The PDK used here is IHP SG13G2 with a modified .lib file: the timing, capacitance and power values were changed, while the .lef, .gds and wire RC files are unchanged. All results below are for the modified .lib, and differ from what the original PDK gives.

==> config.mk <==
export PLATFORM = ihp-sg13g2
export DESIGN_NAME = serial_add_seq
export DESIGN_NICKNAME = d
export VERILOG_FILES = /design/src/rtl/serial_add_seq_pkg.sv /design/src/rtl/serial_fa_cell.sv /design/src/rtl/serial_add_seq.sv
export SDC_FILE = /design/constraint.sdc
export NUM_CORES = 1
export LEC_CHECK = 0
export ABC_AREA = 0
export BUFFER_PORTS_ARGS = -buffer_cell sg13g2_buf_1
export CAP_MARGIN = 5
export CORE_MARGIN = 22
export CORE_UTILIZATION = 56
export DETAILED_ROUTE_END_ITERATION = 10
export HOLD_SLACK_MARGIN = 0.15
export LIB_FILES = /design/modified/sg13g2_stdcell_typ_1p20V_25C.lib
export PLACE_DENSITY = 0.89
export SYNTH_ARGS = -nofsm -noshare
export SYNTH_HDL_FRONTEND = slang
export SYNTH_SLANG_ARGS = --single-unit
==> constraint.sdc <==
create_clock -name i_clk -period 1.35 [get_ports i_clk]
set_clock_uncertainty 0.2 [all_clocks]
set_input_delay 0.27 -clock i_clk [delete_from_list [all_inputs] [get_ports i_clk]]
set_output_delay 0.27 -clock i_clk [all_outputs]
set_load 0.1 [all_outputs]
==> src/rtl/serial_add_seq_pkg.sv <==
// Shared types and constants for the bit-serial adder sequencer.
// The state encoding is fixed at 00/01/10; 11 is illegal and recovers to idle.
package serial_add_seq_pkg;

    typedef enum logic [1:0] {
        StIdle = 2'b00,
        StRun  = 2'b01,
        StDone = 2'b10
    } state_e;

    localparam int unsigned WidthMin = 2;
    localparam int unsigned WidthMax = 16;

    // Bit counter width; never narrower than one bit.
    function automatic int unsigned cnt_width(input int unsigned w);
        int unsigned c;
        c = int'($clog2(w));
        return (c < 1) ? 1 : c;
    endfunction

endpackage

==> src/rtl/serial_fa_cell.sv <==
// Single full-adder cell exposing propagate, generate and sum.
// The sequencer reuses this cell for every bit position.
module serial_fa_cell (
    input  logic i_a,
    input  logic i_b,
    input  logic i_cin,
    output logic o_prop,
    output logic o_gen,
    output logic o_sout
);

    assign o_prop = i_a ^ i_b;
    assign o_gen  = i_a & i_b;
    assign o_sout = o_prop ^ i_cin;

endmodule

==> src/rtl/serial_add_seq.sv <==
// Bit-serial adder: one full-adder cell walks the operands LSB first over WIDTH cycles,
// also accumulating group propagate/generate for carry-lookahead cross-checking.
module serial_add_seq
    import serial_add_seq_pkg::*;
#(
    parameter int unsigned WIDTH = 8
) (
    input  logic             i_clk,
    input  logic             i_rst_n,
    input  logic             i_start,
    input  logic [WIDTH-1:0] i_a,
    input  logic [WIDTH-1:0] i_b,
    input  logic             i_cin,
    output logic             o_busy,
    output logic             o_done,
    output logic [WIDTH-1:0] o_sum,
    output logic             o_cout,
    output logic             o_grp_prop,
    output logic             o_grp_gen
);

    localparam int unsigned CntW = cnt_width(WIDTH);

    generate
        if (WIDTH < WidthMin || WIDTH > WidthMax) begin : g_bad_width
            $error("serial_add_seq: WIDTH out of range");
        end
    endgenerate

    state_e           r_state;
    state_e           w_state_next;
    logic [CntW-1:0]  r_cnt;
    logic             r_carry;
    logic [WIDTH-1:0] r_a_sh;
    logic [WIDTH-1:0] r_b_sh;
    logic [WIDTH-1:0] r_sum_sh;
    logic             r_pacc;
    logic             r_gacc;
    logic [WIDTH-1:0] r_sum;
    logic             r_cout;
    logic             r_grp_prop;
    logic             r_grp_gen;

    logic             w_prop;
    logic             w_gen;
    logic             w_sout;
    logic             w_last;
    logic             w_carry_next;
    logic             w_pacc_next;
    logic             w_gacc_next;
    logic [WIDTH-1:0] w_sum_next;

    serial_fa_cell u_fa (
        .i_a    (r_a_sh[0]),
        .i_b    (r_b_sh[0]),
        .i_cin  (r_carry),
        .o_prop (w_prop),
        .o_gen  (w_gen),
        .o_sout (w_sout)
    );

    assign w_last       = (r_cnt == CntW'(WIDTH - 1));
    assign w_carry_next = w_gen | (w_prop & r_carry);
    assign w_pacc_next  = r_pacc & w_prop;
    assign w_gacc_next  = w_gen | (w_prop & r_gacc);
    // Sum bits enter at the MSB so bit 0 lands at index 0 after WIDTH shifts.
    assign w_sum_next   = {w_sout, r_sum_sh[WIDTH-1:1]};

    always_comb begin
        w_state_next = r_state;
        o_busy       = 1'b0;
        o_done       = 1'b0;
        case (r_state)
            StIdle: begin
                if (i_start) begin
                    w_state_next = StRun;
                end
            end
            StRun: begin
                o_busy = 1'b1;
                if (w_last) begin
                    w_state_next = StDone;
                end
            end
            StDone: begin
                o_done       = 1'b1;
                w_state_next = StIdle;
            end
            default: w_state_next = StIdle;
        endcase
    end

    always_ff @(posedge i_clk) begin
        if (!i_rst_n) begin
            r_state <= StIdle;
        end else begin
            r_state <= w_state_next;
        end
    end

    always_ff @(posedge i_clk) begin
        if (!i_rst_n) begin
            r_cnt      <= '0;
            r_carry    <= 1'b0;
            r_a_sh     <= '0;
            r_b_sh     <= '0;
            r_sum_sh   <= '0;
            r_pacc     <= 1'b0;
            r_gacc     <= 1'b0;
            r_sum      <= '0;
            r_cout     <= 1'b0;
            r_grp_prop <= 1'b0;
            r_grp_gen  <= 1'b0;
        end else begin
            case (r_state)
                StIdle: begin
                    if (i_start) begin
                        r_a_sh  <= i_a;
                        r_b_sh  <= i_b;
                        r_carry <= i_cin;
                        r_cnt   <= '0;
                        r_pacc  <= 1'b1;
                        r_gacc  <= 1'b0;
                    end
                end
                StRun: begin
                    r_carry  <= w_carry_next;
                    r_pacc   <= w_pacc_next;
                    r_gacc   <= w_gacc_next;
                    r_sum_sh <= w_sum_next;
                    r_a_sh   <= r_a_sh >> 1;
                    r_b_sh   <= r_b_sh >> 1;
                    if (w_last) begin
                        r_cnt      <= '0;
                        r_sum      <= w_sum_next;
                        r_cout     <= w_carry_next;
                        r_grp_prop <= w_pacc_next;
                        r_grp_gen  <= w_gacc_next;
                    end else begin
                        r_cnt <= r_cnt + 1'b1;
                    end
                end
                default: ;
            endcase
        end
    end

    assign o_sum      = r_sum;
    assign o_cout     = r_cout;
    assign o_grp_prop = r_grp_prop;
    assign o_grp_gen  = r_grp_gen;

endmodule

==> ihp-sg13g2_excerpts/config.mk <==
# Some lines of ihp-sg13g2/config.mk
# The design's config.mk overrides what is set with ?=.
export DONT_USE_CELLS += \
sg13g2_lgcp_1 \
sg13g2_sighold \
sg13g2_slgcp_1 \
sg13g2_dfrbp_2
export MIN_ROUTING_LAYER    ?= Metal2
export MAX_ROUTING_LAYER    ?= Metal5
==> ihp-sg13g2_excerpts/tech.lef <==
# Some lines of ihp-sg13g2/lef/sg13g2_tech.lef
LAYER Metal1
  TYPE ROUTING ;
  DIRECTION HORIZONTAL ;
  PITCH 0.42 ;
  WIDTH 0.16 ;
END Metal1
LAYER Metal2
  TYPE ROUTING ;
  DIRECTION VERTICAL ;
  PITCH 0.48 ;
  WIDTH 0.20 ;
END Metal2
LAYER Metal3
  TYPE ROUTING ;
  DIRECTION HORIZONTAL ;
  PITCH 0.42 ;
  WIDTH 0.20 ;
END Metal3
LAYER Metal4
  TYPE ROUTING ;
  DIRECTION VERTICAL ;
  PITCH 0.48 ;
  WIDTH 0.20 ;
END Metal4
LAYER Metal5
  TYPE ROUTING ;
  DIRECTION HORIZONTAL ;
  PITCH 0.42 ;
  WIDTH 0.20 ;
END Metal5
# Some lines of ihp-sg13g2/lef/sg13g2_stdcell.lef
SITE CoreSite
  CLASS CORE ;
  SIZE 0.48 BY 3.78 ;
END CoreSite
==> ihp-sg13g2_excerpts/setRC.tcl <==
# Some lines of ihp-sg13g2/setRC.tcl
# kohm/um and pF/um, for estimates until the routed wires are extracted.
set_layer_rc -layer Metal2 -resistance 2.53519E-03 -capacitance 1.69121E-04
set_layer_rc -layer Metal3 -resistance 1.54329E-03 -capacitance 1.82832E-04
set_layer_rc -layer Metal4 -resistance 6.31424E-04 -capacitance 1.66454E-04
set_layer_rc -layer Metal5 -resistance 6.84051E-04 -capacitance 8.57431E-05
set_wire_rc -signal -resistance 2.07259E-03 -capacitance 1.73072E-04
set_wire_rc -clock -resistance 2.48603E-03 -capacitance 1.44812E-04
==> ihp-sg13g2_excerpts/modified/cells.lib <==
/* Modified .lib (not the original IHP SG13G2 values) */
/* An excerpt, not the whole library; the values are the modified ones that the flow read. It holds,
   for a selection of cell families, the type with the most instances after synthesis of run 1. Some
   cells of the worst setup path after synthesis of run 1 are included. Some of that path's arcs
   have their delay table, with only the index points near the path's slews and loads. Further
   tables are examples, with their first few index points only. Everything else is left out. */
/* /design/modified/sg13g2_stdcell_typ_1p20V_25C.lib (modified) */
library (sg13g2_stdcell_typ_1p20V_25C) {
  delay_model : table_lookup;
  capacitive_load_unit (1,pf);
  leakage_power_unit : "1pW";
  time_unit : "1ns";
  voltage_unit : "1V";
  nom_voltage : 1.2;
  power_lut_template (POWER_7x7ds1) {
    variable_1 : input_transition_time;
    variable_2 : total_output_net_capacitance;
  }
  lu_table_template (TIMING_DELAY_7x7ds1) {
    variable_1 : input_net_transition;
    variable_2 : total_output_net_capacitance;
  }
  power_lut_template (passive_POWER_7x1ds1) {
    variable_1 : input_transition_time;
  }
  cell (sg13g2_a21oi_1) {
    area : 9.072;
    cell_leakage_power : 157.978;
    pin (Y) {
      direction : "output";
      function : "!((A1*A2)+B1)";
      timing () {
        related_pin : "A1";
        timing_sense : negative_unate;
        timing_type : combinational;
        cell_rise (TIMING_DELAY_7x7ds1) {
          index_1 ("0.0186, 0.0966");
          index_2 ("0.001, 0.0234");
          values ( \
            "0.0408119, 0.155472", \
            "0.0632036, 0.183711" \
          );
        }
      }
    }
    pin (A1) {
      direction : "input";
      capacitance : 0.00337559;
      rise_capacitance : 0.00334423;
      fall_capacitance : 0.00340695;
    }
    pin (A2) {
      direction : "input";
      capacitance : 0.00341543;
      rise_capacitance : 0.00346732;
      fall_capacitance : 0.00336354;
    }
    pin (B1) {
      direction : "input";
      capacitance : 0.00322368;
      rise_capacitance : 0.00330266;
      fall_capacitance : 0.00314472;
    }
  }
  cell (sg13g2_and2_1) {
    area : 9.072;
    cell_leakage_power : 86.6943;
    pin (X) {
      direction : "output";
      function : "(A*B)";
      timing () {
        related_pin : "A";
        timing_sense : positive_unate;
        timing_type : combinational;
        cell_rise (TIMING_DELAY_7x7ds1) {
          index_1 ("0.0186, 0.0966");
          index_2 ("0.001, 0.0234, 0.039");
          values ( \
            "0.0603307, 0.122925, 0.162694", \
            "0.0896234, 0.153103, 0.192804" \
          );
        }
      }
    }
    pin (A) {
      direction : "input";
      capacitance : 0.00239001;
      rise_capacitance : 0.00239171;
      fall_capacitance : 0.0023883;
    }
    pin (B) {
      direction : "input";
      capacitance : 0.00238395;
      rise_capacitance : 0.00243413;
      fall_capacitance : 0.00233378;
    }
  }
  cell (sg13g2_buf_1) {
    area : 7.2576;
    pin (X) {
      direction : "output";
      function : "A";
      timing () {
        related_pin : "A";
        timing_sense : positive_unate;
        timing_type : combinational;
        cell_rise (TIMING_DELAY_7x7ds1) {
          index_1 ("0.0186, 0.0966");
          index_2 ("0.039, 0.0648, 0.108");
          values ( \
            "0.123935, 0.180039, 0.273756", \
            "0.150443, 0.206458, 0.300319" \
          );
        }
      }
    }
    pin (A) {
      direction : "input";
      capacitance : 0.00325928;
      rise_capacitance : 0.00330153;
      fall_capacitance : 0.00321703;
    }
  }
  cell (sg13g2_buf_2) {
    area : 9.072;
    cell_leakage_power : 170.652;
    pin (X) {
      direction : "output";
      function : "A";
      timing () {
        related_pin : "A";
        timing_sense : positive_unate;
        timing_type : combinational;
        cell_rise (TIMING_DELAY_7x7ds1) {
          index_1 ("0.0186, 0.0966, 0.174");
          index_2 ("0.001, 0.0468, 0.078");
          values ( \
            "0.0437333, 0.0984376, 0.132574", \
            "0.0729366, 0.128484, 0.162583", \
            "0.0918317, 0.148535, 0.182686" \
          );
        }
      }
    }
    pin (A) {
      direction : "input";
      capacitance : 0.00377173;
      rise_capacitance : 0.00383472;
      fall_capacitance : 0.00370875;
    }
  }
  cell (sg13g2_dfrbpq_1) {
    area : 48.9888;
    cell_leakage_power : 479.885;
    pin (Q) {
      direction : "output";
      function : "IQ";
      timing () {
        related_pin : "CLK";
        timing_sense : non_unate;
        timing_type : rising_edge;
        cell_rise (TIMING_DELAY_7x7ds1) {
          index_1 ("0.0186, 0.0966");
          index_2 ("0.001, 0.0234");
          values ( \
            "0.165691, 0.234849", \
            "0.205516, 0.275284" \
          );
        }
      }
    }
    pin (CLK) {
      direction : "input";
      capacitance : 0.00285277;
      rise_capacitance : 0.00305843;
      fall_capacitance : 0.00261283;
      internal_power () {
        rise_power (passive_POWER_7x1ds1) {
          index_1 ("0.0186, 0.0966, 0.174");
          values ( \
            "0.0113782, 0.0109803, 0.0110075" \
          );
        }
      }
    }
    pin (D) {
      direction : "input";
      capacitance : 0.00146221;
      rise_capacitance : 0.00145182;
      fall_capacitance : 0.00147261;
    }
    pin (RESET_B) {
      direction : "input";
      capacitance : 0.00523926;
      rise_capacitance : 0.00524949;
      fall_capacitance : 0.00523073;
    }
    ff (IQ,IQN) {
      clear : "RESET_B'";
      clocked_on : "CLK";
      next_state : "D";
    }
  }
  cell (sg13g2_inv_1) {
    area : 5.4432;
    cell_leakage_power : 47.8824;
    pin (Y) {
      direction : "output";
      function : "!(A)";
      timing () {
        related_pin : "A";
        timing_sense : negative_unate;
        timing_type : combinational;
        cell_rise (TIMING_DELAY_7x7ds1) {
          index_1 ("0.0186, 0.0966");
          index_2 ("0.001, 0.0234, 0.039");
          values ( \
            "0.0213873, 0.0882928, 0.133262", \
            "0.0414267, 0.132474, 0.179236" \
          );
        }
      }
    }
    pin (A) {
      direction : "input";
      capacitance : 0.00361299;
      rise_capacitance : 0.00367819;
      fall_capacitance : 0.00354779;
    }
  }
  cell (sg13g2_mux2_1) {
    area : 18.144;
    cell_leakage_power : 293.143;
    pin (X) {
      direction : "output";
      function : "(!S*A0)+(S*A1)";
      timing () {
        related_pin : "A0";
        timing_sense : positive_unate;
        timing_type : combinational;
        cell_rise (TIMING_DELAY_7x7ds1) {
          index_1 ("0.0186, 0.0966, 0.174");
          index_2 ("0.001, 0.0234, 0.039");
          values ( \
            "0.0668757, 0.126655, 0.16423", \
            "0.0969375, 0.156998, 0.194655", \
            "0.117394, 0.178211, 0.215989" \
          );
        }
      }
      internal_power () {
        related_pin : "S";
        rise_power (POWER_7x7ds1) {
          index_1 ("0.0186, 0.0966");
          index_2 ("0.001, 0.0234");
          values ( \
            "0.00662604, 0.00690388", \
            "0.00655936, 0.00682311" \
          );
        }
      }
    }
    pin (A0) {
      direction : "input";
      capacitance : 0.00275274;
      rise_capacitance : 0.00279478;
      fall_capacitance : 0.0027107;
    }
    pin (A1) {
      direction : "input";
      capacitance : 0.00285576;
      rise_capacitance : 0.00289763;
      fall_capacitance : 0.0028139;
    }
    pin (S) {
      direction : "input";
      capacitance : 0.00499981;
      rise_capacitance : 0.00504562;
      fall_capacitance : 0.00495399;
    }
  }
  cell (sg13g2_nand2_1) {
    area : 7.2576;
    cell_leakage_power : 91.8075;
    pin (Y) {
      direction : "output";
      function : "!(A*B)";
      timing () {
        related_pin : "A";
        timing_sense : negative_unate;
        timing_type : combinational;
        cell_rise (TIMING_DELAY_7x7ds1) {
          index_1 ("0.0186, 0.0966, 0.174");
          index_2 ("0.001, 0.0234");
          values ( \
            "0.016357, 0.0625394", \
            "0.031468, 0.0932494", \
            "0.0390091, 0.117582" \
          );
        }
      }
    }
    pin (A) {
      direction : "input";
      capacitance : 0.00412688;
      rise_capacitance : 0.00418653;
      fall_capacitance : 0.00406723;
    }
    pin (B) {
      direction : "input";
      capacitance : 0.00425871;
      rise_capacitance : 0.00442732;
      fall_capacitance : 0.00409009;
    }
  }
  cell (sg13g2_nor2_1) {
    area : 7.2576;
    cell_leakage_power : 102.825;
    pin (Y) {
      direction : "output";
      function : "!(A+B)";
      internal_power () {
        related_pin : "B";
        rise_power (POWER_7x7ds1) {
          index_1 ("0.0186, 0.0966");
          index_2 ("0.001, 0.0234, 0.039");
          values ( \
            "0.00281261, 0.00333868, 0.00334184", \
            "0.00270757, 0.00301975, 0.00306447" \
          );
        }
      }
    }
    pin (A) {
      direction : "input";
      capacitance : 0.00392248;
      rise_capacitance : 0.00388571;
      fall_capacitance : 0.00395924;
    }
    pin (B) {
      direction : "input";
      capacitance : 0.00376559;
      rise_capacitance : 0.00386067;
      fall_capacitance : 0.00367049;
    }
  }
  cell (sg13g2_nor2b_1) {
    area : 9.072;
    pin (Y) {
      direction : "output";
      function : "!(A+!B_N)";
      timing () {
        related_pin : "B_N";
        timing_sense : positive_unate;
        timing_type : combinational;
        cell_rise (TIMING_DELAY_7x7ds1) {
          index_1 ("0.0186, 0.0966, 0.174");
          index_2 ("0.0648, 0.108");
          values ( \
            "0.344262, 0.538149", \
            "0.370948, 0.564813", \
            "0.387964, 0.581952" \
          );
        }
      }
    }
    pin (A) {
      direction : "input";
      capacitance : 0.00377129;
      rise_capacitance : 0.00386662;
      fall_capacitance : 0.00367596;
    }
    pin (B_N) {
      direction : "input";
      capacitance : 0.00292305;
      rise_capacitance : 0.00296201;
      fall_capacitance : 0.0028841;
    }
  }
  cell (sg13g2_o21ai_1) {
    area : 9.072;
    cell_leakage_power : 151.968;
    pin (Y) {
      direction : "output";
      function : "!((A1+A2)*B1)";
      timing () {
        related_pin : "A1";
        timing_sense : negative_unate;
        timing_type : combinational;
        cell_rise (TIMING_DELAY_7x7ds1) {
          index_1 ("0.0186, 0.0966, 0.174");
          index_2 ("0.001, 0.0234, 0.039");
          values ( \
            "0.0380997, 0.127467, 0.188661", \
            "0.0543485, 0.145938, 0.207293", \
            "0.0649139, 0.161746, 0.223325" \
          );
        }
      }
    }
    pin (A1) {
      direction : "input";
      capacitance : 0.00485503;
      rise_capacitance : 0.00498842;
      fall_capacitance : 0.00472164;
    }
    pin (A2) {
      direction : "input";
      capacitance : 0.00481046;
      rise_capacitance : 0.00507966;
      fall_capacitance : 0.00454127;
    }
    pin (B1) {
      direction : "input";
      capacitance : 0.00462187;
      rise_capacitance : 0.00475145;
      fall_capacitance : 0.00449228;
    }
  }
  cell (sg13g2_or2_1) {
    area : 9.072;
    cell_leakage_power : 96.5118;
    pin (X) {
      direction : "output";
      function : "(A+B)";
      timing () {
        related_pin : "A";
        timing_sense : positive_unate;
        timing_type : combinational;
        cell_rise (TIMING_DELAY_7x7ds1) {
          index_1 ("0.0186, 0.0966, 0.174");
          index_2 ("0.001, 0.0234");
          values ( \
            "0.0377657, 0.0819685", \
            "0.0626654, 0.107219", \
            "0.078723, 0.123859" \
          );
        }
      }
    }
    pin (A) {
      direction : "input";
      capacitance : 0.00343156;
      rise_capacitance : 0.00341843;
      fall_capacitance : 0.00344468;
    }
    pin (B) {
      direction : "input";
      capacitance : 0.003193;
      rise_capacitance : 0.00326505;
      fall_capacitance : 0.00312093;
    }
  }
  cell (sg13g2_tiehi) {
    area : 7.2576;
    cell_leakage_power : 61.5501;
    pin (L_HI) {
      direction : "output";
      function : "1";
    }
  }
  cell (sg13g2_xnor2_1) {
    area : 14.5152;
    cell_leakage_power : 149.971;
    pin (Y) {
      direction : "output";
      function : "!(A^B)";
      timing () {
        related_pin : "A";
        timing_sense : non_unate;
        timing_type : combinational;
        cell_rise (TIMING_DELAY_7x7ds1) {
          index_1 ("0.0186, 0.0966, 0.174");
          index_2 ("0.001, 0.0234");
          values ( \
            "0.0375333, 0.128626", \
            "0.0565371, 0.150822", \
            "0.0683426, 0.169993" \
          );
        }
      }
    }
    pin (A) {
      direction : "input";
      capacitance : 0.00674615;
      rise_capacitance : 0.00678598;
      fall_capacitance : 0.00670632;
    }
    pin (B) {
      direction : "input";
      capacitance : 0.00610597;
      rise_capacitance : 0.00613153;
      fall_capacitance : 0.00608041;
    }
  }
}
# results with the modified .lib
* Use of the excerpt's cells after synthesis of run 1
** Cells by type
- dfrbpq_1 :: number 42, total area 2057.5 sq um
- nor2_1 :: number 35, total area 254.0 sq um
- nand2_1 :: number 21, total area 152.4 sq um
- o21ai_1 :: number 20, total area 181.4 sq um
- a21oi_1 :: number 18, total area 163.3 sq um
- mux2_1 :: number 16, total area 290.3 sq um
- buf_2 :: number 8, total area 72.6 sq um
- buf_1 :: number 4, total area 29.0 sq um
- nor2b_1 :: number 3, total area 27.2 sq um
- inv_1 :: number 3, total area 16.3 sq um
- xnor2_1 :: number 2, total area 29.0 sq um
- and2_1 :: number 2, total area 18.1 sq um
- or2_1 :: number 1, total area 9.1 sq um
- tiehi :: number 1, total area 7.3 sq um
- types not in the excerpt (13) :: number 43, total area 453.4 sq um
- all cells :: number 219, total area 3761.1 sq um

* Slew, load and delay along the worst setup path after synthesis of run 1
Ideal clock, no wire load.
** Launch
- Path kind :: reg-to-output
- Launch clock arrival :: 0.0000 ns
** Arcs
- dfrbpq_1 :: pins CLK -> Q, edge in and out rise -> rise, slew at the input 0.0000 ns, fanout 4, load 0.0144 pF, cell delay 0.1974 ns, arrival at the output 0.1974 ns
- buf_2 :: pins A -> X, edge in and out rise -> rise, slew at the input 0.0726 ns, fanout 10, load 0.0486 pF, cell delay 0.1212 ns, arrival at the output 0.3186 ns
- buf_1 :: pins A -> X, edge in and out rise -> rise, slew at the input 0.0843 ns, fanout 10, load 0.0467 pF, cell delay 0.1630 ns, arrival at the output 0.4816 ns
- nor2b_1 :: pins B_N -> Y, edge in and out rise -> rise, slew at the input 0.1543 ns, fanout 1, load 0.1000 pF, cell delay 0.5417 ns, arrival at the output 1.0232 ns
** End of the path
- Arrival :: 1.0232 ns
- Required time :: 0.8800 ns
- Setup slack :: -0.1432 ns

# results with the modified .lib
==> flow_metrics.env, run 1 <==
export IMPL_core_sq_um=6480
export IMPL_fp_row_count=21
export IMPL_critPathLaunchType="flip-flop"
export IMPL_synthSimpleGateAreaFrac=0.213
export IMPL_synthCells=219
export IMPL_crit_type="flip-flop to output pin"
export IMPL_min_from="i_a[0]"
export IMPL_path_cells="nand2b_1 > inv_2 > buf_8"
export IMPL_ys_ff_latch=42
export IMPL_yosysTopAreaCell="dfrbpq_1"
export IMPL_fp_dieW_um=126
export IMPL_critPathMaxStageDelay_ns=0.28
export IMPL_switching_share=0.190
export IMPL_via_per_inst=5.91
export IMPL_synth_area_mux_share=0.0772
export IMPL_rsz0062_at_grt="false"
export IMPL_setup_violations=0
export IMPL_synth_xor_area_share=0.0116
export IMPL_cap_violations=0
export IMPL_grt_pass1_vias=2159
export IMPL_clockPowerShare=0.214
export IMPL_dpl_instance_area_sq_um=4370
export IMPL_mappedNetlistArea_sq_um=3760
export IMPL_powerDensity_nw_per_um2=506
export IMPL_num_antenna_cells=0
export IMPL_wl_um=9320
export IMPL_seq_area_frac_synth=0.547
export IMPL_syn2layout_area_growth_pct=41.4
export IMPL_fill_cells=212
export IMPL_avgSynthCellArea_sq_um=17.2
export IMPL_netlist_top_cells_area="dfrbpq_1 (55%), mux2_1 (7.7%), nor2_1 (6.8%)"
export IMPL_clock_path_buffers=2
export IMPL_multiInputGateArea_sq_um=1550
export IMPL_layout_nets=381
export IMPL_slew_headroom=0.867
export IMPL_die_y_um=126
export IMPL_crit_start="r_state[0]"
export IMPL_ys_types=27
export IMPL_vdd_ir_drop_max_uv=6300
export IMPL_antenna_found_initial=0
export IMPL_arrival_ns=0.85
export IMPL_cts_tree="done"
export IMPL_fin_tns_setup_ns=0
export IMPL_cell_internal_pwr_mw=2.18
export IMPL_r2r_start="r_state[0]"
export IMPL_tap_cells=0
export IMPL_clk_latency_ns=0.19
export IMPL_die_area_sq_um=15900
export IMPL_synth_comb_area_leader="simple AND/OR/NAND/NOR gates"
export IMPL_dr_pass1_iters=4
export IMPL_p_switching_mw=0.511
export IMPL_drv_slew=0
export IMPL_drc=0
export IMPL_io_pins=33
export IMPL_dp_hpwl_um=5260
export IMPL_synth_top_area_frac=0.547
export IMPL_clkTransAtPathRegs_ns=0.04
export IMPL_worst_path_max_delay_cell="dfrbpq_1"
export IMPL_route_vias_total=2156
export IMPL_outcome="completed"
export IMPL_grt_overflow=0
export IMPL_critPathRequiredTime_ns=0.88
export IMPL_root_buffer="buf_4"
export IMPL_drv_fanout=0
export IMPL_cts_sinks=42
export IMPL_cellLeakagePower_nw=122
export IMPL_pwr_share_comb=0.108
export IMPL_track_usage=0.0838
export IMPL_tightestPinTransition_ns=0.334
export IMPL_drtIter0Drc=256
export IMPL_seqPwrFrac=0.678
export IMPL_path_max_fanout=6
export IMPL_grt_pass1_wl_um=14700
export IMPL_clock_fmax_mhz=759
export IMPL_grt_max_degree=9
export IMPL_post_route_period_util=0.976
export IMPL_wire_per_inst_um=25.5
export IMPL_h_tree_depth=3
export IMPL_min_path_type="primary input to flip-flop"
export IMPL_synth_compound_area_frac=0.110
export IMPL_drive_gt1_frac=0.0795
export IMPL_gp_congestion=0.474
export IMPL_start_util=0.581
export IMPL_cts_buffers=9
export IMPL_worst_setup_path_end_kind="output pin"
export IMPL_regArea_sq_um=2060
export IMPL_finalCriticalPeriod_ns=1.32
export IMPL_design_area_sq_um=5320
export IMPL_port_buffer_count=32
export IMPL_ys_warn_count=1
export IMPL_postRouteAntennaNets=0
export IMPL_finalHoldViolCount=0
[kinds of logic after synthesis]
group / after synthesis
mux: 16
flops: 42
xor+xnor: 3
buf+inv: 17
compound gates: 44
other cells: 1
simple gates: 96
[power groups by stage]
| stage | Clock [mW] | Sequential [mW] | Combinational, mW |
|---|---|---|---|
| floorplan | 0 | 1.84 | 0.148 |
| global placement | 0 | 1.84 | 0.192 |
| detailed placement | 0 | 1.85 | 0.197 |
| CTS | 0.567 | 1.82 | 0.270 |
| global route | 0.620 | 1.83 | 0.315 |
| finish | 0.575 | 1.83 | 0.291 |
[synthesized netlist by cell type]
cell type,count
inv_2,1
buf_8,1
nand2_1,21
and3_1,1
o21ai_1,20
xnor2_1,2
buf_1,4
nand3_1,1
a21oi_1,18
nor2b_1,3
a22oi_1,5
nand2b_2,1
a21oi_2,1
tiehi,1
and2_1,2
nor2_2,2
nand4_1,1
buf_2,8
or2_1,1
nor3_1,15
nand2b_1,4
dfrbpq_1,42
nor2_1,35
inv_1,3
nand2_2,9
mux2_1,16
xor2_1,1
[flip-flops by register name (all words and copies together) (netlist names)]
name	cells
r_state	2
o_grp_gen	1
o_cout	1
r_gacc	1
r_sum_sh	7
r_b_sh	8
r_carry	1
o_grp_prop	1
r_pacc	1
r_cnt	3
o_sum	8
r_a_sh	8
[stage by stage]
stage / hold WS [ns] / util / power [mW] / worst slack, ns / std cells
floorplan: 0.0833 / - / 1.99 / 0.0653 / 260
global placement: 0.0877 / 0.675 / 2.04 / 0.174 / 303
detailed placement: 0.0890 / 0.675 / 2.04 / 0.149 / 303
CTS: 0.157 / 0.820 / 2.66 / 0.0406 / 365
global route: 0.173 / 0.821 / 2.76 / 0.00000977 / 365
finish: 0.163 / 0.821 / 2.69 / 0.0330 / 365
[critical path: cells and delay by family (launching register included)]
family | cells | cell delay (ns)
DFF | 1 | 0.28
and+or+nand+nor | 1 | 0.13
buffers and inverters | 2 | 0.25
[what timing repair did]
action	CTS	global route
setup buffers	0	0
hold buffers	47	0
gates resized for setup	0	2
setup endpoints to repair	0	21
endpoints found under the hold margin	35	0
[cell usage in the layout (no fill, tap or decap)]
master,count
buf_4,11
nand2b_1,4
and3_1,1
tiehi,42
nor2b_2,1
nor2_1,35
a22oi_1,5
buf_8,1
nor3_1,15
mux2_1,16
o21ai_1,20
inv_1,3
nand2_2,9
dfrbpq_1,42
buf_1,57
buf_2,2
or2_1,1
nor2_2,2
nand4_1,1
xor2_1,1
and2_1,2
nand3_1,1
a21oi_2,1
nand2b_2,1
a21oi_1,18
nand2_1,21
dlygate4sd3_1,47
xnor2_1,2
inv_2,1
nor2b_1,2
[per-layer routing]
metal	GRT usage	vias to the layer above	wire, um
Metal1	-	1022	-
Metal2	0.248	1001	5150
Metal3	0.104	131	3410
Metal4	0.00268	2	730
Metal5	0	-	28
[layout make-up]
| type | instances | share of cell area |
|---|---|---|
| repair buffers | 103 | 0.227 |
| clock buffers | 15 | 0.0327 |
| inverters | 4 | 0.00443 |
| flip-flops and latches | 42 | 0.387 |
| multi-input cells | 159 | 0.292 |
| tie cells | 42 | 0.0573 |
[worst paths after layout]
| check | cells after the start | end | slack (ns) |
|---|---|---|---|
| max | 3 | o_busy | 0.03 |
| min | 4 | r_a_sh[0] | 0.16 |
| max reg2reg | 6 | r_b_sh[0] | 0.12 |
| min reg2reg | 3 | o_grp_prop | 0.17 |
No activity file was read; power rests on OpenSTA's default activity.
==> run 2, diff against run 1 <==
- PLACE_DENSITY: 0.89 -> 0.81
# results with the modified .lib
==> run 2 against run 1 <==
Effect of this change:
- cell area increased by 1.4%
- count of clock-buffer cells in the layout is the same
- wire length shrank 12%
- clock power about the same
- sequential share of layout area shrank 0.53 points
- maximum frequency increased by 2.8%
- via count fell by 8.7%
- critical path type is now primary input to flip-flop
==> flow_metrics.env, run 2 (synthesis results as in run 1) <==
export IMPL_finalHoldViolCount=0
export IMPL_fp_dieW_um=126
export IMPL_slew_headroom=0.866
export IMPL_crit_type="primary input to flip-flop"
export IMPL_clock_path_buffers=2
export IMPL_regArea_sq_um=2060
export IMPL_grt_overflow=0
export IMPL_cts_tree="done"
export IMPL_dp_hpwl_um=5270
export IMPL_pre_cts_ws_ns=0.141
export IMPL_route_vias_total=1969
export IMPL_drc=0
export IMPL_finalCriticalPeriod_ns=1.28
export IMPL_h_tree_depth=3
export IMPL_worst_setup_path_end_kind="flip-flop"
export IMPL_gp_congestion=0.487
export IMPL_postRouteAntennaNets=0
export IMPL_worst_path_most_repeated_cell="buf_1"
export IMPL_min_path_type="flip-flop to flip-flop"
export IMPL_layout_cells_non_filler=370
export IMPL_layout_common_cells="buf_1 (57), dlygate4sd3_1 (51), dfrbpq_1 (42), tiehi (42), nor2_1 (35)"
export IMPL_port_buffer_count=32
export IMPL_setup_violations=0
export IMPL_dr_pass1_iters=4
export IMPL_final_common_cell="buf_1"
export IMPL_cap_violations=0
export IMPL_critPathMaxStageDelay_ns=0.27
export IMPL_fin_tns_setup_ns=0
export IMPL_worst_slack_ns=0.0689
export IMPL_multiInputGateArea_sq_um=1550
export IMPL_cellLeakagePower_nw=115
export IMPL_worst_path_max_delay_cell="dlygate4sd3_1"
export IMPL_powerDensity_nw_per_um2=498
export IMPL_track_usage=0.0753
export IMPL_clk_latency_ns=0.19
export IMPL_path_cells="dlygate4sd3_1 > buf_1 > inv_1 > buf_1 > nor3_1"
export IMPL_via_per_inst=5.32
export IMPL_rsz0062_at_grt="false"
export IMPL_cts_buffers=9
export IMPL_drv_fanout=0
export IMPL_drive_gt1_frac=0.0811
export IMPL_critPathRequiredTime_ns=1.20
export IMPL_fill_cells=225
export IMPL_arrival_ns=1.13
export IMPL_cts_sinks=42
export IMPL_drv_slew=0
export IMPL_die_area_sq_um=15900
export IMPL_clock_fmax_mhz=781
export IMPL_antenna_found_initial=0
export IMPL_tightestPinTransition_ns=0.335
export IMPL_grt_pass1_vias=2002
export IMPL_grt_pass1_wl_um=13100
export IMPL_syn2layout_area_growth_pct=43.4
export IMPL_path_max_fanout=7
export IMPL_placedCellCount=303
export IMPL_wire_per_inst_um=22.2
export IMPL_post_route_period_util=0.949
export IMPL_num_antenna_cells=0
export IMPL_drt_metal2_wl_um=4710
export IMPL_layout_nets=386
export IMPL_root_buffer="buf_4"
export IMPL_clkTransAtPathRegs_ns=0.04
export IMPL_core_sq_um=6480
export IMPL_outcome="completed"
export IMPL_drtIter0Drc=133
export IMPL_vdd_ir_drop_max_uv=7110
export IMPL_wl_um=8220
export IMPL_wl_metal4_um=389
export IMPL_tap_cells=0
export IMPL_grt_max_degree=9
export IMPL_fp_row_count=21
export IMPL_io_pins=33
export IMPL_critPathLaunchType="primary input"
export IMPL_dr_wl_metal3_um=3120
export IMPL_die_y_um=126
export IMPL_start_util=0.581
==> run 2: cell count changes in the layout (fill, tap and decap cells not counted) <==
cell           delta
dlygate4sd3_1     +4
buf_2             +1
==> run 2: timing repair <==
action | 4_1_cts | 5_1_grt
setup endpoints to repair | 1 | 0
setup buffers | 1 | 0
hold buffers | 51 | 0
resized for setup | 0 | 0
endpoints found under the hold margin | 36 | 0
==> run 2: final cells by class <==
cell class | count | share of cell area
Clock buffer | 15 | 0.0323
Inverter | 4 | 0.00437
Multi-Input combinational cell | 159 | 0.288
Sequential cell | 42 | 0.381
Tie cell | 42 | 0.0565
Timing Repair Buffer | 108 | 0.238
==> run 2: metrics by stage <==
stage | hold slack [ns] | power [mW] | cell area [sq um] | utilization
2_1_floorplan | 0.0833 | 1.99 | 4060 | -
3_5_place_dp | 0.0909 | 2.05 | 4380 | 0.676
5_1_grt | 0.176 | 2.77 | 5390 | 0.833
6_report | 0.158 | 2.69 | 5390 | 0.833
4_1_cts | 0.164 | 2.68 | 5390 | 0.833
3_3_place_gp | 0.0889 | 2.04 | 4380 | 0.676
==> run 2: final timing paths <==
check	start	end	slack, ns	cells past startpoint
setup reg to reg	r_state[1]	r_carry	0.10	6
hold / removal	o_grp_prop	o_grp_prop	0.16	3
hold reg to reg	o_grp_prop	o_grp_prop	0.16	3
setup / recovery	i_rst_n	r_a_sh[4]	0.07	5
==> run 2: per-layer routing <==
layer,GRT usage,part of all wire
Metal3,0.100,0.38
Metal2,0.216,0.57
Metal4,0,0.047
Metal5,0,0
==> run 2: power by group <==
| group | switching, mW | internal, mW | total, mW |
|---|---|---|---|
| Sequential | 0.0265 | 1.80 | 1.82 |
| Combinational | 0.148 | 0.140 | 0.288 |
| Clock | 0.326 | 0.252 | 0.578 |
==> run 2: worst max-delay path: cells and delay by family <==
kind	cells	cell delay [ns]
buffers and inverters	4	0.75
and+or+nand+nor	1	0.11
==> run 3, diff against run 2 <==
- CORE_UTILIZATION: 56 -> 35
- PLACE_DENSITY: 0.81 -> unset
- SYNTH_HIERARCHICAL: unset -> 1
# results with the modified .lib
==> run 3 against run 2 <==
Effect of this change:
- via count increased by 7.9%
- first-iteration DRC count decreased by 9.0%
- synthesized cell count increased by 12%
- critical endpoint is now r_a_sh[3]
- power decreased by 0.88%
- flip-flop and latch count unchanged
- global-route usage decreased by 2.4 points
- sequential share of layout area decreased by 1.9 points
==> flow_metrics.env, run 3 <==
export IMPL_synthFlopType="dfrbpq_1"
export IMPL_seqPwrFrac=0.682
export IMPL_ff2ff_path_depth=5
export IMPL_drtIter0Drc=121
export IMPL_final_common_cell="buf_1"
export IMPL_powerDensity_nw_per_um2=470
export IMPL_wl_um=8040
export IMPL_yosysTopAreaCell="dfrbpq_1"
export IMPL_num_antenna_cells=0
export IMPL_p_switching_mw=0.490
export IMPL_drive_gt1_frac=0.0528
export IMPL_whs_path_depth=2
export IMPL_slew_headroom=0.869
export IMPL_synthCells=245
export IMPL_placedCellCount=330
export IMPL_cts_buffers=9
export IMPL_drv_fanout=0
export IMPL_critPathRequiredTime_ns=1.19
export IMPL_core_sq_um=11300
export IMPL_gp_congestion=0.463
export IMPL_min_path_type="flip-flop to flip-flop"
export IMPL_start_util=0.355
export IMPL_layout_nets=414
export IMPL_cell_internal_pwr_mw=2.17
export IMPL_outcome="completed"
export IMPL_cts_tree="done"
export IMPL_pwr_share_comb=0.106
export IMPL_clk_latency_ns=0.19
export IMPL_reg2reg_to="r_a_sh[3]"
export IMPL_path_max_fanout=8
export IMPL_wire_per_inst_um=20.2
export IMPL_antenna_found_initial=0
export IMPL_clkTransAtPathRegs_ns=0.04
export IMPL_root_buffer="buf_4"
export IMPL_cts_sinks=42
export IMPL_mappedNetlistArea_sq_um=4010
export IMPL_grt_pass1_vias=2216
export IMPL_finalCriticalPeriod_ns=1.24
export IMPL_h_tree_depth=3
export IMPL_fp_row_count=28
export IMPL_cellLeakagePower_nw=401
export IMPL_layout_cells_non_filler=398
export IMPL_synthSimpleGateAreaFrac=0.251
export IMPL_grt_overflow=0
export IMPL_fill_cells=661
export IMPL_synth_compound_area_frac=0.143
export IMPL_clock_fmax_mhz=805
export IMPL_die_y_um=151
export IMPL_ys_ff_latch=42
export IMPL_r2r_setup_slack_ns=0.15
export IMPL_p_total_mw=2.66
export IMPL_postRouteAntennaNets=0
export IMPL_tap_cells=0
export IMPL_clockPowerShare=0.212
export IMPL_synth_most_common_cell="dfrbpq_1"
export IMPL_synth_xor_area_share=0.00724
export IMPL_fin_tns_setup_ns=0
export IMPL_seq_area_frac_synth=0.513
export IMPL_min_from="r_b_sh[0]"
export IMPL_cap_violations=0
export IMPL_post_route_period_util=0.920
export IMPL_ys_warn_count=4
export IMPL_fp_dieW_um=151
export IMPL_drv_slew=0
export IMPL_port_buffer_count=32
export IMPL_clock_path_buffers=2
export IMPL_synth_area_mux_share=0.00453
export IMPL_setup_violations=0
export IMPL_via_per_inst=5.34
export IMPL_track_usage=0.0515
export IMPL_ys_types=29
export IMPL_crit_type="primary input to flip-flop"
export IMPL_synthTopCellsByCount="dfrbpq_1 (42), nand2_1 (41), o21ai_1 (19)"
export IMPL_syn2layout_area_growth_pct=41.5
export IMPL_netlist_top_cells_area="dfrbpq_1 (51%), nand2_1 (7.4%), a221oi_1 (5.4%)"
export IMPL_io_pins=33
export IMPL_critPathLaunchType="primary input"
export IMPL_route_vias_total=2125
export IMPL_rsz0062_at_grt="false"
export IMPL_finalHoldViolCount=0
export IMPL_vdd_ir_drop_max_uv=7180
export IMPL_layout_common_cells="buf_1 (65), dlygate4sd3_1 (53), dfrbpq_1 (42), tiehi (42), nand2_1 (41)"
export IMPL_avgSynthCellArea_sq_um=16.4
export IMPL_whs_endpoint="r_b_sh[0]"
export IMPL_r2r_start="r_state[0]"
export IMPL_worst_setup_path_end_kind="flip-flop"
export IMPL_grt_pass1_wl_um=13000
export IMPL_synth_comb_area_leader="simple AND/OR/NAND/NOR gates"
export IMPL_arrival_ns=1.08
export IMPL_die_area_sq_um=22800
export IMPL_switching_share=0.184
export IMPL_dr_pass1_iters=4
export IMPL_dp_hpwl_um=5680
export IMPL_tightestPinTransition_ns=0.330
export IMPL_drc=0
export IMPL_synth_top_area_frac=0.513
export IMPL_grt_max_degree=9
-- run 3: cell count changes after synthesis, sizes merged, moves of 14 or more --
cell	change
nor2	-33
a221oi	+15
inv	+15
mux2	-15
and3	+14
nand3b	+14
nor3	-14
-- run 3: area by class of cell --
type | instances | area [sq um] | share of cell area
Tie cell | 42 | 305 | 0.0538
Multi-Input combinational cell | 161 | 1630 | 0.287
Clock buffer | 15 | 174 | 0.0307
Timing Repair Buffer | 119 | 1400 | 0.246
Sequential cell | 42 | 2060 | 0.363
Inverter | 19 | 107 | 0.0189
-- run 3: cells by family (layout without fill, tap and decap cells) --
logic type	count (synthesis)	after routing
compound gates	53	53
xor+xnor	2	2
buf+inv	41	153
flops	42	42
mux	1	1
other cells	1	42
simple gates	105	105
-- run 3: worst max path at each step --
stage                     end  slack (ns)  depth (start not counted)        from
finish              r_a_sh[3]        0.11                          6     i_start
global route        r_a_sh[3]        0.04                          6     i_start
CTS                  o_sum[6]        0.13                          6     i_rst_n
detailed placement  r_a_sh[5]        0.17                          5  r_state[0]
global placement    r_a_sh[3]        0.20                          5  r_state[0]
floorplan              o_done        0.14                          3  r_state[1]
-- run 3: critical path: stages --
cell and delay, ns:
dlygate4sd3_1 0.29, buf_1 0.07, or2_1 0.12, buf_1 0.11, and3_1 0.10, a221oi_1 0.13
-- run 3: repair_timing --
action / CTS / global route
resized for setup: 0 / 0
hold buffers: 53 / 0
setup buffers: 0 / 0
hold endpoints to repair: 36 / 0
-- run 3: layer usage --
layer	up-vias	wire, um	GRT usage
Metal1	1149	-	-
Metal2	938	4670	0.142
Metal3	38	3190	0.0728
Metal4	0	169	0
Metal5	-	0	0
-- run 3: per-stage QoR --
| step | util | worst slack (ns) | hold slack, ns | area [sq um] |
|---|---|---|---|---|
| after CTS | 0.503 | 0.130 | 0.150 | 5670 |
| after detailed placement | 0.411 | 0.167 | 0.0742 | 4630 |
| after global routing | 0.503 | 0.0445 | 0.180 | 5670 |
| after floorplan | - | 0.141 | 0.0632 | 4310 |
| after global placement | 0.411 | 0.198 | 0.0725 | 4630 |
| final | 0.503 | 0.108 | 0.147 | 5670 |
-- run 3: power groups by stage --
stage                     registers (mW)  clock network [mW]  logic [mW]
after floorplan                     1.83                   0       0.149
after global placement              1.84                   0       0.200
after detailed placement            1.84                   0       0.202
after CTS                           1.82               0.584       0.277
after global routing                1.82               0.624       0.311
final                               1.82               0.566       0.281
